$ cat config.mk
export PLATFORM = asap7
export DESIGN_NAME = instr_fetch_flat
export DESIGN_NICKNAME = d
export VERILOG_FILES = /design/src/rtl/instr_fetch_pkg.sv /design/src/rtl/instr_fetch_if.sv /design/src/rtl/instr_fetch_next_pc.sv /design/src/rtl/instr_fetch.sv /design/src/flat_wrapper.sv
export SDC_FILE = /design/constraint.sdc
export NUM_CORES = 1
export LEC_CHECK = 0
export ABC_CLOCK_PERIOD_IN_PS = 580
export BUFFER_PORTS_ARGS = -buffer_cell BUFx2_ASAP7_75t_R
export CAP_MARGIN = 15
export CORE_AREA = 1.2 1.2 15.1 15.3
export CORNER = BC
export DETAILED_ROUTE_END_ITERATION = 6
export DIE_AREA = 0 0 16.3 16.5
export GPL_TIMING_DRIVEN = 1
export PLACE_DENSITY_LB_ADDON = 0.05
export SYNTH_ARGS = -nofsm -noshare
export SYNTH_HDL_FRONTEND = slang
export SYNTH_SLANG_ARGS = --single-unit
$ cat constraint.sdc
# times in ps, capacitances in fF
create_clock -name clk -period 580 [get_ports clk]
set_clock_uncertainty 20 [all_clocks]
set_input_delay 145 -clock clk [delete_from_list [all_inputs] [get_ports clk]]
set_output_delay 145 -clock clk [all_outputs]
set_load 5 [all_outputs]
$ cat src/rtl/instr_fetch_pkg.sv
// Shared CPU definitions (package cpu_pkg): word width, bubble/reset defaults, IF/ID record.
package cpu_pkg;
    localparam int          XLEN     = 32;
    localparam logic [31:0] NOP_INS  = 32'h0000_0000;
    localparam logic [31:0] RESET_PC = 32'h0000_0000;

    typedef struct packed {
        logic            valid;
        logic [XLEN-1:0] ins;
        logic [XLEN-1:0] pc;
        logic [XLEN-1:0] pc_plus4;
        logic            exc;
    } if_id_t;
endpackage

$ cat src/rtl/instr_fetch_if.sv
// Fetch-stage bundle: pipeline control in, ROM address/data, IF/ID register out.
interface instr_fetch_if;
    import cpu_pkg::*;

    logic            stall_i;
    logic            flush_i;
    logic            redirect_i;
    logic [XLEN-1:0] redirect_target_i;
    logic [XLEN-1:0] rom_addr_o;
    logic [XLEN-1:0] rom_ins_i;
    logic [XLEN-1:0] pc_o;
    logic            id_valid_o;
    logic [XLEN-1:0] id_ins_o;
    logic [XLEN-1:0] id_pc_o;
    logic [XLEN-1:0] id_pc_plus4_o;
    logic            id_exc_o;

    modport slave (
        input  stall_i, flush_i, redirect_i, redirect_target_i, rom_ins_i,
        output rom_addr_o, pc_o, id_valid_o, id_ins_o, id_pc_o, id_pc_plus4_o, id_exc_o
    );

    modport master (
        output stall_i, flush_i, redirect_i, redirect_target_i, rom_ins_i,
        input  rom_addr_o, pc_o, id_valid_o, id_ins_o, id_pc_o, id_pc_plus4_o, id_exc_o
    );
endinterface

$ cat src/rtl/instr_fetch_next_pc.sv
// Combinational next-PC select: redirect > stall > sequential.
// FETCH_EXC_EN keeps raw target low bits so misaligned fetches can be flagged downstream.
module fetch_next_pc
    import cpu_pkg::*;
(
    input  logic [XLEN-1:0] pc_i,
    input  logic            stall_i,
    input  logic            redirect_i,
    input  logic [XLEN-1:0] target_i,
    output logic [XLEN-1:0] next_pc_o
);
    logic [XLEN-1:0] target_w;

`ifdef FETCH_EXC_EN
    assign target_w = target_i;
`else
    assign target_w = target_i & ~XLEN'(3);
`endif

    // Flush does not affect the PC: flush+stall holds, flush alone advances.
    always_comb begin
        next_pc_o = pc_i + XLEN'(4);
        if (redirect_i) begin
            next_pc_o = target_w;
        end else if (stall_i) begin
            next_pc_o = pc_i;
        end
    end
endmodule

$ cat src/rtl/instr_fetch.sv
// Fetch stage: PC register, ROM word address, IF/ID capture with stall/flush/redirect.
// Optional macro FETCH_EXC_EN enables misaligned/out-of-range fetch exceptions.
module instr_fetch #(
    parameter logic [cpu_pkg::XLEN-1:0] RESET_PC  = cpu_pkg::RESET_PC,
    parameter int                       ROM_DEPTH = 256,
    parameter logic [cpu_pkg::XLEN-1:0] NOP_INS   = cpu_pkg::NOP_INS
) (
    input  logic         clk,
    input  logic         reset,
    instr_fetch_if.slave bus
);
    import cpu_pkg::*;

    localparam int AW = $clog2(ROM_DEPTH);

    logic [XLEN-1:0] pc_q, pc_d;
    if_id_t          id_q, id_d;

    fetch_next_pc u_next_pc (
        .pc_i      (pc_q),
        .stall_i   (bus.stall_i),
        .redirect_i(bus.redirect_i),
        .target_i  (bus.redirect_target_i),
        .next_pc_o (pc_d)
    );

    function automatic if_id_t bubble(input logic [XLEN-1:0] pc);
        if_id_t b;
        b.valid    = 1'b0;
        b.ins      = NOP_INS;
        b.pc       = pc;
        b.pc_plus4 = pc + XLEN'(4);
        b.exc      = 1'b0;
        return b;
    endfunction

`ifdef FETCH_EXC_EN
    function automatic logic fetch_exc(input logic [XLEN-1:0] pc);
        return (pc[1:0] != 2'b00) || ((pc >> 2) >= XLEN'(ROM_DEPTH));
    endfunction
`endif

    always_comb begin
        id_d = id_q;
        if (bus.redirect_i || bus.flush_i) begin
            id_d = bubble(pc_q);
        end else if (!bus.stall_i) begin
            id_d.valid    = 1'b1;
            id_d.ins      = bus.rom_ins_i;
            id_d.pc       = pc_q;
            id_d.pc_plus4 = pc_q + XLEN'(4);
            id_d.exc      = 1'b0;
`ifdef FETCH_EXC_EN
            if (fetch_exc(pc_q)) begin
                id_d.ins = NOP_INS;
                id_d.exc = 1'b1;
            end
`endif
        end
    end

    always_ff @(posedge clk or posedge reset) begin
        if (reset) begin
            pc_q <= RESET_PC;
            id_q <= '{valid: 1'b0, ins: NOP_INS, pc: '0, pc_plus4: '0, exc: 1'b0};
        end else begin
            pc_q <= pc_d;
            id_q <= id_d;
        end
    end

    // Upper PC bits are dropped so the ROM index wraps modulo ROM_DEPTH.
    assign bus.rom_addr_o    = {{(XLEN-AW){1'b0}}, pc_q[AW+1:2]};
    assign bus.pc_o          = pc_q;
    assign bus.id_valid_o    = id_q.valid;
    assign bus.id_ins_o      = id_q.ins;
    assign bus.id_pc_o       = id_q.pc;
    assign bus.id_pc_plus4_o = id_q.pc_plus4;
    assign bus.id_exc_o      = id_q.exc;
endmodule
$ cat src/flat_wrapper.sv
// flat-port wrapper written by rule: the top's interface ports become plain ports
module instr_fetch_flat import cpu_pkg::*;
#(
    parameter logic [cpu_pkg::XLEN-1:0] RESET_PC  = cpu_pkg::RESET_PC,
    parameter int                       ROM_DEPTH = 256,
    parameter logic [cpu_pkg::XLEN-1:0] NOP_INS   = cpu_pkg::NOP_INS
)
  (clk, reset, bus_stall_i, bus_flush_i, bus_redirect_i, bus_redirect_target_i, bus_rom_ins_i, bus_rom_addr_o, bus_pc_o, bus_id_valid_o, bus_id_ins_o, bus_id_pc_o, bus_id_pc_plus4_o, bus_id_exc_o);
  instr_fetch_if bus_i ();
  input  logic clk;
  input  logic reset;
  input wire logic [$bits(bus_i.stall_i)-1:0] bus_stall_i;
  input wire logic [$bits(bus_i.flush_i)-1:0] bus_flush_i;
  input wire logic [$bits(bus_i.redirect_i)-1:0] bus_redirect_i;
  input wire logic [$bits(bus_i.redirect_target_i)-1:0] bus_redirect_target_i;
  input wire logic [$bits(bus_i.rom_ins_i)-1:0] bus_rom_ins_i;
  output wire logic [$bits(bus_i.rom_addr_o)-1:0] bus_rom_addr_o;
  output wire logic [$bits(bus_i.pc_o)-1:0] bus_pc_o;
  output wire logic [$bits(bus_i.id_valid_o)-1:0] bus_id_valid_o;
  output wire logic [$bits(bus_i.id_ins_o)-1:0] bus_id_ins_o;
  output wire logic [$bits(bus_i.id_pc_o)-1:0] bus_id_pc_o;
  output wire logic [$bits(bus_i.id_pc_plus4_o)-1:0] bus_id_pc_plus4_o;
  output wire logic [$bits(bus_i.id_exc_o)-1:0] bus_id_exc_o;
  assign bus_i.stall_i = bus_stall_i;
  assign bus_i.flush_i = bus_flush_i;
  assign bus_i.redirect_i = bus_redirect_i;
  assign bus_i.redirect_target_i = bus_redirect_target_i;
  assign bus_i.rom_ins_i = bus_rom_ins_i;
  assign bus_rom_addr_o = bus_i.rom_addr_o;
  assign bus_pc_o = bus_i.pc_o;
  assign bus_id_valid_o = bus_i.id_valid_o;
  assign bus_id_ins_o = bus_i.id_ins_o;
  assign bus_id_pc_o = bus_i.id_pc_o;
  assign bus_id_pc_plus4_o = bus_i.id_pc_plus4_o;
  assign bus_id_exc_o = bus_i.id_exc_o;
  instr_fetch #(.RESET_PC(RESET_PC), .ROM_DEPTH(ROM_DEPTH), .NOP_INS(NOP_INS)) u_core (.clk(clk), .reset(reset), .bus(bus_i));
endmodule
* Word level (Yosys, flattened, before mapping)
Index checks and enable logic that the tools add are counted.
W data, S select, Z words.
** Storage, ports and cells
- Register bits after elaboration :: 130
- Latch bits :: 0
- RAM bits :: 0
- Bits in read-only memories :: 0
- Input port bits :: 69
- Output and inout port bits :: 162
- Logic and storage cells :: 14
- Memories :: 0
** Cells by class
- Add/subtract/negate cells :: 1
- Multiply operators :: 0
- Divide/modulo/power cells :: 0
- Magnitude comparators :: 0
- Equal/unequal tests :: 2
- Shift-type cells :: 0
- Mux-type cells :: 4
- Bitwise logic cells :: 0
- Reduce and logical (&&, ||, !) cells :: 1
** Operators by type and width (count)
- $mux W98 :: 2
- $mux W32 :: 2
- $add A32 B3 Y32 const B :: 1
- $ne A2 B1 Y1 const B :: 2
- $logic_or A1 B1 Y1 :: 1

* Longest topological paths before layout
Gate-level depths: netlist (run 1).
- Word-level depth :: 3
- Mapped depth :: 7
- Mapped depth without buffers :: 5

* Modules after synthesis
Synthesis (run 1) repeated with hierarchy kept, for this count alone.
** Second synthesis, totals
- Cells, all modules :: 843
- Area, all modules :: 110.735 µm²
** By module, submodules not included
- instr_fetch :: instances 1, cells each 640, area each 88.646 µm², seq. area each 48.143 µm²
- fetch_next_pc :: instances 1, cells each 203, area each 22.089 µm², seq. area each 0.000 µm²

* Worst setup path after synthesis (run 1)
OpenSTA, ideal clock, no wires.
- Path kind :: input-to-reg
- Start :: in bus_redirect_i
- End :: reg u_core.id_q, in the netlist u_core.bus.id_pc_o[21]
- Library setup time :: 14.7 ps
- Data arrival time :: 270.6 ps
- Required time :: 545.3 ps
- Slack :: 274.8 ps
- Stages on the path :: 6
- Path buffers :: 3
- Cell sequence :: OR2x2 -> BUFx2 -> NOR2x1 -> BUFx2 -> BUFx2 -> OA21x2
** Between the ends
- Word-level cells in the longest chain between the ends :: 2
- Elaborated cells on any way between the ends :: 3
- Classes of those cells :: eq/ne: 1; mux: 1; reduce/logical: 1
** Ends and longest elaborated chain
- start, declared :: line flat_wrapper.sv:14 : input wire logic [$bits(bus_i.redirect_i)-1:0] bus_redirect_i;
- $logic_or A1 B1 Y1 (*) :: line instr_fetch.sv:45 : if (bus.redirect_i || bus.flush_i) begin
- $ne A2 B1 Y1 (no source line) / $mux W98 (equally long branches)
- end signal, assigned :: line instr_fetch.sv:65 : id_q <= '{valid: 1'b0, ins: NOP_INS, pc: '0, pc_plus4: '0, exc: 1'b0};
- end signal, assigned :: line instr_fetch.sv:68 : id_q <= id_d;
- end, declared :: line instr_fetch.sv:17 : if_id_t id_q, id_d;
Mark *: on every way between the ends. The rest lies on a longest branch, timed or not.
A chain may end at the register's enable or synchronous reset.

* Final worst setup path (run 1)
- Start :: in bus_redirect_i
- End :: reg u_core.id_q, in the netlist u_core.bus.id_pc_plus4_o[27]
The elaborated chain is that of the path after synthesis.

==> results.tsv, run 1 <==
metric	value	unit
post-synth top area share	48.6	%
global-route wire length before repair	3390	µm
Post-DP HPWL	1560	µm
cell area after synthesis	96.0	µm²
post_cts resized	0	
final setup TNS	0	ps
Global Route Usage Sum	9.84	%
switching portion of total power	34.5	%
share of cells above drive strength 1	37.2	%
WL M4	248	µm
top post-synthesis cells by area	DFFASRHQNx1, BUFx2, INVx1	
Sequential Power Share	33.3	%
Core Rows	51	
R2R cell count	5	
P per Cell Area	7520	nW/µm²
fin crit period	403	ps
Psw	0.000306	W
final hold slack	19.7	ps
Port Buffers	197	
Hold Crit Depth	1	
IO Pins	231	
Peak Freq	2480	MHz
DIE WIDTH	16.3	µm
Max-cap violations	0	
drt drc	0	
fillcell total	1074	
post-route clock period utilization	69.5	%
Comb power frac	25.9	%
Max Root-Sink Buffers	2	
TritonCTS Sinks	123	
Clock Pin Slew Worst Setup and Hold Paths	12	ps
area leader, netlist	DFFASRHQNx1	
Sequential Area	46.6	µm²
synth cell count leaders	INVx1, DFFASRHQNx1, BUFx2	
nets@finish	1028	
M3 wire len	998	µm
Post CTS Setup Buffer Count	0	
syn avg cell area	0.138	µm²
hold_buf cts	0	
total CTS buffers	17	
Worst Hold Class	reg2reg	
Setup violations, final	0	
fraction of registers with async set/reset	100	%
Via density	6.48	
Synth Instances	694	
vias in the first global route	6560	
total gr overflow	0	
Die ar.	269	µm²
placed instance area	113	µm²
WP data arrival	434	ps
via count	6957	
Worst Max-Slew Pin Slew	145	ps
Fin. Hold Viols	0	
critical path required time	611	ps
count of cell types in the netlist	34	
ys flop type	DFFASRHQNx1	
Clk pwr share	40.8	%
CTS tree	done	
Slew HR	54.7	%
Crit Path Max Fanout	42	
Post-Layout Cell Count	1074	
endpoint class of the critical path	register	
fin util	62.0	%
Crit Path Class	in2reg	
CP Launch Type	primary input	
post-synthesis sequential area ratio	48.6	%
Int Pwr	0.000582	W
finished layout cell area	118	µm²
Pleak	54.6	nW
root buffer cell	BUFx4	
Ys Warns	1	
# diodes	0	
Initial Util	50.4	%
most frequent cell after synthesis	INVx1	
H-tree levels	4	
WL final	2190	µm
DRT M2 WL	806	µm
Final ANT Viol Nets	0	
worst ir drop on vdd	0.00252	V
core area	190	µm²
RSZ-0062 raised after global routing	no	
routed len/inst	2.03	µm
final count of pins violating max slew	0	
largest net degree at the start of global routing	54	
drt pass-1 iters	4	
Area growth syn-to-layout	23.0	%
Cells after DPL	1042	
area of the multi-input gates	35.5	µm²
Iter 0 DRT Violations	123	
Die H	16.5	µm
status	finished clean	
routability cong.	0.527	
worst skew pair latency	61	ps
#FFs+latches synth	123	
## cells by family after synthesis
family | count (synthesis) | synth area share, %
DFF | 123 | 48.6
and+or+nand+nor | 160 | 15.3
other | 2 | 0.0911
AOI/OAI and AO/OA | 146 | 17.1
buffers and inverters | 236 | 14.4
xor gates and xnor gates | 27 | 4.59
## layer usage
metal	track usage [%]	vias up	share of wire, %
M7	0	-	0
M6	0	0	0
M5	3.37	2	6.0
M4	3.55	136	11
M3	19.1	493	46
M2	22.4	3786	37
M1	-	2540	-
## power by group through the flow
stage                     registers (W)  clock network (W)  logic (W)
final                          0.000296           0.000362   0.000230
after global routing           0.000298           0.000377   0.000240
after CTS                      0.000296           0.000366   0.000231
after detailed placement       0.000301                  0   0.000230
after global placement         0.000301                  0   0.000228
after floorplan                0.000297                  0   0.000192
## cells in the final DEF (no fill, tap or decap), types with 3 or more instances in the layout
| cell type | Yosys | routed |
|---|---|---|
| AND2x2 | 43 | 43 |
| TIELOx1 | 1 | 31 |
| AO22x1 | 35 | 35 |
| BUFx2 | 102 | 197 |
| BUFx3 | 2 | 4 |
| BUFx12 | 0 | 3 |
| NAND2x1 | 11 | 11 |
| NOR2x1 | 6 | 5 |
| XNOR2x2 | 20 | 20 |
| AND3x1 | 15 | 15 |
| BUFx10 | 0 | 16 |
| OR5x1 | 3 | 3 |
| OA21x2 | 29 | 29 |
| INVx1 | 127 | 126 |
| OR3x2 | 5 | 5 |
| INVx3 | 0 | 5 |
| OR3x1 | 47 | 47 |
| OAI21x1 | 13 | 13 |
| OR4x1 | 17 | 17 |
| OR2x2 | 8 | 8 |
| INVx5 | 0 | 3 |
| OA211x2 | 7 | 7 |
| TIEHIx1 | 1 | 123 |
| AO21x1 | 49 | 49 |
| AO31x2 | 5 | 5 |
| DFFASRHQNx1 | 123 | 123 |
| INVx4 | 0 | 3 |
| XNOR2x1 | 5 | 5 |
## worst max-delay path: stages
cell     delay [ps]
BUFx2            42
OR2x2            65
NOR2x2           74
OR4x1            40
OA211x2          26
## through the flow
| stage | total power (W) | setup slack, ps |
|---|---|---|
| after floorplan | 0.000489 | 187 |
| after global placement | 0.000528 | 140 |
| after detailed placement | 0.000530 | 138 |
| after CTS | 0.000892 | 198 |
| after global routing | 0.000914 | 176 |
| final | 0.000888 | 177 |
## worst paths after layout
path	from	end	slack, ps
max reg2reg	u_core.bus.pc_o[2]	u_core.bus.pc_o[31]	260
min	u_core.bus.id_pc_o[2]	u_core.bus.id_pc_o[2]	20
min in group asynchronous	reset	u_core.bus.id_ins_o[2]	85
max	bus_redirect_i	u_core.bus.id_pc_plus4_o[27]	177
max in group asynchronous	reset	u_core.bus.id_pc_plus4_o[25]	372
min reg2reg	u_core.bus.id_pc_o[2]	u_core.bus.id_pc_o[2]	20
## state kept, by name, indices dropped and copies added, names as in the netlist
register and count:
u_core.bus.id_ins_o 32, u_core.bus.id_pc_o 30, u_core.bus.id_pc_plus4_o 30, u_core.bus.pc_o 30, u_core.bus.id_valid_o 1
## cell type report
cell class	count	area share, %
clock buffers	21	3.59
tie cells	154	5.71
clock inverters	11	1.00
inverters	127	4.73
well taps	102	2.52
flip-flops and latches	123	39.5
multi-input cells	333	30.1
repair buffers	203	12.9
(Power assumes the default switching activity.)
==> inputs of run 2 (changes only) <==
--- a/config.mk
+++ b/config.mk
@@ -5,13 +5,13 @@
 export SDC_FILE = /design/constraint.sdc
 export NUM_CORES = 1
 export LEC_CHECK = 0
-export ABC_CLOCK_PERIOD_IN_PS = 580
+export ABC_CLOCK_PERIOD_IN_PS = 370
 export BUFFER_PORTS_ARGS = -buffer_cell BUFx2_ASAP7_75t_R
 export CAP_MARGIN = 15
-export CORE_AREA = 1.2 1.2 15.1 15.3
+export CORE_AREA = 1.2 1.2 15.5 15.7
 export CORNER = BC
 export DETAILED_ROUTE_END_ITERATION = 6
-export DIE_AREA = 0 0 16.3 16.5
+export DIE_AREA = 0 0 16.7 16.9
 export GPL_TIMING_DRIVEN = 1
 export PLACE_DENSITY_LB_ADDON = 0.05
 export SYNTH_ARGS = -nofsm -noshare
==> constraint.sdc (replaced) <==
# times in ps, capacitances in fF
create_clock -name clk -period 370 [get_ports clk]
set_clock_uncertainty 20 [all_clocks]
set_input_delay 92.5 -clock clk [delete_from_list [all_inputs] [get_ports clk]]
set_output_delay 92.5 -clock clk [all_outputs]
set_load 5 [all_outputs]
==> run 2 against run 1 <==
Net effect:
- setup slack worse by 100 ps
- largest power group unchanged
- largest cell class unchanged
- sequential share of layout area fell by 0.35 points
- register-to-register slack got worse by 180 ps
==> results.tsv, run 2 (synthesis gave the netlist of run 1 again) <==
metric	value	unit
status	finished clean	
Crit path buffers/inverters	0	
worst skew pair latency	63	ps
drt pass-1 iters	4	
largest net degree at the start of global routing	60	
P per Cell Area	11900	nW/µm²
Via density	6.46	
Reg2Reg Setup Slack	76	ps
Iter 0 DRT Violations	101	
fin util	58.4	%
Die H	16.9	µm
Final ANT Viol Nets	0	
CTS tree	done	
Crit Path Class	reg2reg	
R2R cell count	5	
Clock Pin Slew Worst Setup and Hold Paths	11	ps
reg2reg end	u_core.bus.pc_o[25]	
Global Route Usage Sum	9.58	%
Hold Crit Depth	1	
Die ar.	282	µm²
routability cong.	0.530	
WL final	2260	µm
CP Launch Type	register	
WL M4	236	µm
Post-DP HPWL	1640	µm
M3 wire len	1060	µm
worst ir drop on vdd	0.00369	V
Post CTS Setup Buffer Count	0	
via count	7018	
post-route clock period utilization	79.6	%
Max-cap violations	0	
max FFs per register	32	
post_cts resized	0	
Slew HR	56.7	%
Pleak	55.5	nW
fin crit period	294	ps
slowest CP cell	DFFASRHQNx1	
nets@finish	1037	
commonest cells after routing, fill and taps aside	BUFx2, INVx1, DFFASRHQNx1, TIEHIx1, AO21x1	
RSZ-0062 raised after global routing	no	
global-route wire length before repair	3470	µm
Fin. Hold Viols	0	
core area	204	µm²
hold_buf cts	0	
share of cells above drive strength 1	37.8	%
endpoint class of the critical path	register	
Setup violations, final	0	
Worst path most repeated cell	OR4x1	
final setup TNS	0	ps
drt drc	0	
final count of pins violating max slew	0	
commonest non-fill, non-tap cell in the layout	BUFx2	
Crit Path Max Fanout	26	
Core Rows	53	
root buffer cell	BUFx4	
crit-path cells	OR4x1, OR3x2, OR4x1, OR4x1, OA211x2	
Hold Path End	u_core.bus.id_pc_o[2]	
Initial Util	47.1	%
Worst Max-Slew Pin Slew	139	ps
# diodes	0	
worst flop-to-flop path startpoint	u_core.bus.pc_o[6]	
fillcell total	1136	
DRT M2 WL	862	µm
DIE WIDTH	16.7	µm
Worst Hold Class	reg2reg	
Port Buffers	197	
Max Root-Sink Buffers	2	
CP peak stage delay	59	ps
Peak Freq	3400	MHz
WP data arrival	330	ps
IO Pins	231	
TritonCTS Sinks	123	
total gr overflow	0	
Area growth syn-to-layout	24.1	%
H-tree levels	4	
HP Start	u_core.bus.id_pc_o[2]	
routed len/inst	2.08	µm
total CTS buffers	17	
vias in the first global route	6718	
delay-heaviest family, CP	simple AND/OR/NAND/NOR gates	
critical path required time	405	ps
run 2: per-stage QoR:
stage | setup WS (ps) | hold slack, ps | cell area [µm²] | power (W) | cells
floorplan | 29.2 | 18.0 | 103 | 0.000766 | 846
global placement | 59.3 | 19.4 | 113 | 0.000832 | 1055
detailed placement | 59.0 | 21.5 | 113 | 0.000834 | 1055
CTS | 76.5 | 20.5 | 119 | 0.00143 | 1087
global route | 68.3 | 18.7 | 119 | 0.00146 | 1087
finish | 75.5 | 21.3 | 119 | 0.00142 | 1087
run 2: cell type report:
| class | instances | area, µm² | share of cell area, % |
|---|---|---|---|
| Clock buffer | 23 | 4.61 | 3.87 |
| Clock inverter | 9 | 1.08 | 0.906 |
| Inverter | 127 | 5.58 | 4.69 |
| Multi-Input combinational cell | 333 | 35.5 | 29.8 |
| Sequential cell | 123 | 46.6 | 39.1 |
| Tap cell | 106 | 3.09 | 2.59 |
| Tie cell | 154 | 6.74 | 5.65 |
| Timing Repair Buffer | 212 | 15.8 | 13.3 |
run 2: worst max-delay path by stage:
| stage | depth (start not counted) | to | from | slack (ps) |
|---|---|---|---|---|
| 3_3_place_gp | 7 | u_core.bus.pc_o[31] | bus_redirect_i | 59 |
| 4_1_cts | 3 | bus_pc_o[15] | u_core.bus.pc_o[15] | 76 |
| 5_1_grt | 3 | bus_pc_o[15] | u_core.bus.pc_o[15] | 68 |
| 2_1_floorplan | 1 | u_core.bus.id_ins_o[0] | reset | 29 |
| 6_report | 5 | u_core.bus.pc_o[25] | u_core.bus.pc_o[6] | 76 |
| 3_5_place_dp | 7 | u_core.bus.pc_o[31] | bus_redirect_i | 59 |
run 2: power by group:
part / switching, W / internal [W] / total, W
Sequential: 0.0000291 / 0.000432 / 0.000461
Combinational: 0.000223 / 0.000141 / 0.000365
Clock: 0.000229 / 0.000365 / 0.000594
Total: 0.000481 / 0.000939 / 0.00142
run 2: worst reg2reg max path, stage by stage, from the launching register on:
cell and delay (ps):
DFFASRHQNx1 59, OR4x1 42, OR3x2 58, OR4x1 53, OR4x1 29, OA211x2 28
run 2: layer usage:
layer  share of wire (%)  track usage [%]  vias up
M7                     0                0        -
M6                     0                0        0
M5                   4.5             3.03        0
M4                    10             3.53      134
M3                    47             18.9      494
M2                    38             21.6     3830
M1                     -                -     2560
==> inputs of run 3 (changes only) <==
--- a/config.mk
+++ b/config.mk
@@ -5,13 +5,14 @@
 export SDC_FILE = /design/constraint.sdc
 export NUM_CORES = 1
 export LEC_CHECK = 0
-export ABC_CLOCK_PERIOD_IN_PS = 370
+export ABC_AREA = 1
+export ABC_CLOCK_PERIOD_IN_PS = 250
 export BUFFER_PORTS_ARGS = -buffer_cell BUFx2_ASAP7_75t_R
 export CAP_MARGIN = 15
-export CORE_AREA = 1.2 1.2 15.5 15.7
+export CORE_AREA = 1.2 1.2 15.7 15.9
 export CORNER = BC
 export DETAILED_ROUTE_END_ITERATION = 6
-export DIE_AREA = 0 0 16.7 16.9
+export DIE_AREA = 0 0 16.9 17.1
 export GPL_TIMING_DRIVEN = 1
 export PLACE_DENSITY_LB_ADDON = 0.05
 export SYNTH_ARGS = -nofsm -noshare
==> constraint.sdc (replaced) <==
# times in ps, capacitances in fF
create_clock -name clk -period 250 [get_ports clk]
set_clock_uncertainty 20 [all_clocks]
set_input_delay 62.5 -clock clk [delete_from_list [all_inputs] [get_ports clk]]
set_output_delay 62.5 -clock clk [all_outputs]
set_load 5 [all_outputs]
==> run 3 against run 2 <==
Net effect:
- first-iteration DRC count up 5.0%
- combinational power up 70%
- utilization up 3.6 points
- cell count up 9.8%
- critical path depth down 3
- register-to-register slack worse by 46 ps
- setup slack worse by 68 ps
- sequential power up 48%
- synthesized area up 3.0%
- die area up 2.4%
- global-route usage up 0.31 points
- routed wire length up 3.9%
==> results.tsv, run 3 <==
metric	value	unit
status	finished clean	
post-route clock period utilization	97.1	%
critical path required time	168	ps
post-synth top area share	47.2	%
root buffer cell	BUFx4	
Initial Util	47.9	%
total gr overflow	0	
area leader, netlist	DFFASRHQNx1	
vias in the first global route	7117	
CTS tree	done	
worst ir drop on vdd	0.00647	V
area of the multi-input gates	38.2	µm²
IO Pins	231	
worst skew pair latency	61	ps
Max Root-Sink Buffers	2	
count of cell types in the netlist	26	
nets@finish	1143	
Die H	17.1	µm
# diodes	0	
commonest non-fill, non-tap cell in the layout	BUFx2	
total CTS buffers	17	
max FFs per register	32	
Post-Layout Cell Count	1193	
Setup violations, final	0	
TritonCTS Sinks	123	
slowest CP cell	DFFASRHQNx1	
final setup margin	7.14	ps
largest net degree at the start of global routing	83	
Port Buffers	197	
WP data arrival	160	ps
#FFs+latches synth	123	
commonest cells after routing, fill and taps aside	BUFx2, INVx1, DFFASRHQNx1, TIEHIx1, AND3x1	
post-synthesis sequential area ratio	47.2	%
final count of pins violating max slew	0	
Via density	6.24	
Max-cap violations	0	
Slew HR	69.4	%
fin crit period	243	ps
fin util	62.0	%
Worst Hold Class	in2async	
Post-DP HPWL	1730	µm
Area growth syn-to-layout	29.3	%
endpoint class of the critical path	output pin	
routed len/inst	1.97	µm
final setup TNS	0	ps
final hold slack	2.65	ps
CP Launch Type	register	
Final ANT Viol Nets	0	
P per Cell Area	16800	nW/µm²
routability cong.	0.561	
Worst Max-Slew Pin Slew	97.9	ps
Crit Path Max Fanout	4	
DIE WIDTH	16.9	µm
Ys Warns	1	
Fin. Hold Viols	0	
R2R cell count	9	
share of cells above drive strength 1	33.8	%
drt drc	0	
global-route wire length before repair	3680	µm
cell area after synthesis	98.9	µm²
ys flop type	DFFASRHQNx1	
DP Worst Slack	31.7	ps
synth cell count leaders	INVx1, DFFASRHQNx1, BUFx2	
RSZ-0062 raised after global routing	no	
Global Route Usage Sum	9.89	%
via count	7443	
Crit Path Class	reg2out	
Core Rows	53	
Sequential Area	46.6	µm²
top post-synthesis cells by area	DFFASRHQNx1, BUFx2, INVx1	
WL final	2350	µm
Reg2Reg Setup Slack	30	ps
fillcell total	1179	
core area	206	µm²
drt pass-1 iters	4	
Cells after DPL	1093	
CP peak stage delay	50	ps
Peak Freq	4120	MHz
syn avg cell area	0.136	µm²
H-tree levels	4	
most frequent cell after synthesis	INVx1	
Clock Pin Slew Worst Setup and Hold Paths	12	ps
Crit path buffers/inverters	2	
Iter 0 DRT Violations	106	
fraction of registers with async set/reset	100	%
Pleak	58.1	nW
delay-heaviest family, CP	flip-flops	
crit-path cells	INVx1, BUFx2	
Synth Instances	725	
Levels on crit path	2	
Die ar.	289	µm²
[run 3: cell count changes after synthesis, moves of 26 or more]
cell / delta
NOR2x1: +40
OR3x1: -47
AND3x1: +36
NAND2x1: +37
AO32x1: +32
AND2x2: -36
AOI22x1: +26
AO22x1: -34
OA21x2: -29
[run 3: final cells by class]
type	count	share of cell area [%]
clock buffers	24	3.57
clock inverters	8	0.525
inverters	139	4.90
multi-input cells	354	29.9
flip-flops and latches	123	36.5
well taps	106	2.42
tie cells	154	5.27
repair buffers	285	17.0
[run 3: final timing paths]
path / from / to
max reg2reg: u_core.bus.pc_o[2] / u_core.bus.id_pc_plus4_o[29]
min: reset / u_core.bus.id_ins_o[0]
min in group clk: bus_redirect_target_i[9] / u_core.bus.pc_o[9]
max: u_core.bus.pc_o[29] / bus_pc_o[29]
max in group asynchronous: reset / u_core.bus.pc_o[19]
min reg2reg: u_core.bus.id_pc_o[2] / u_core.bus.id_pc_o[2]
[run 3: what timing repair did]
action                                  4_1_cts  5_1_grt
endpoints found under the hold margin        83        0
hold buffers                                 59        0
endpoints found under the setup margin        3       15
gates resized for setup                       1        4
setup buffers                                 1        8
[run 3: logic make-up (layout without fill, tap and decap cells)]
kind of cell / count (synthesis) / count (layout) / synth area share, %
other cells: 2 / 154 / 0.0885
xor+xnor: 19 / 19 / 3.10
simple gates: 173 / 173 / 16.7
buf+inv: 246 / 456 / 14.2
flops: 123 / 123 / 47.2
compound gates: 162 / 162 / 18.8
[run 3: worst reg2reg max path, stage delays in order, from the launching register on]
cell and delay, ps:
DFFASRHQNx1 46, BUFx3 19, NOR2x2 16, NAND2x2 16
NOR2x2 21, NAND2x2 22, INVx1 11, AOI21x1 13
OAI21x1 11, NAND2x1 11
[run 3: power by group]
group	internal [W]	switching, W
logic	0.000218	0.000401
registers	0.000642	0.0000422
clock network	0.000520	0.000330
[run 3: through the flow]
stage | cell area [µm²] | total power, W
finish | 128 | 0.00215
global route | 128 | 0.00222
CTS | 127 | 0.00216
detailed placement | 117 | 0.00129
global placement | 117 | 0.00129
floorplan | 106 | 0.00117
[run 3: routing by layer]
layer | vias to the layer above | GRT usage (%) | wire length, µm
M2 | 4027 | 22.0 | 869
M6 | 0 | 0 | 0
M4 | 124 | 4.83 | 287
M1 | 2803 | - | -
M7 | - | 0 | 0
M3 | 489 | 18.9 | 1100
M5 | 0 | 3.05 | 89
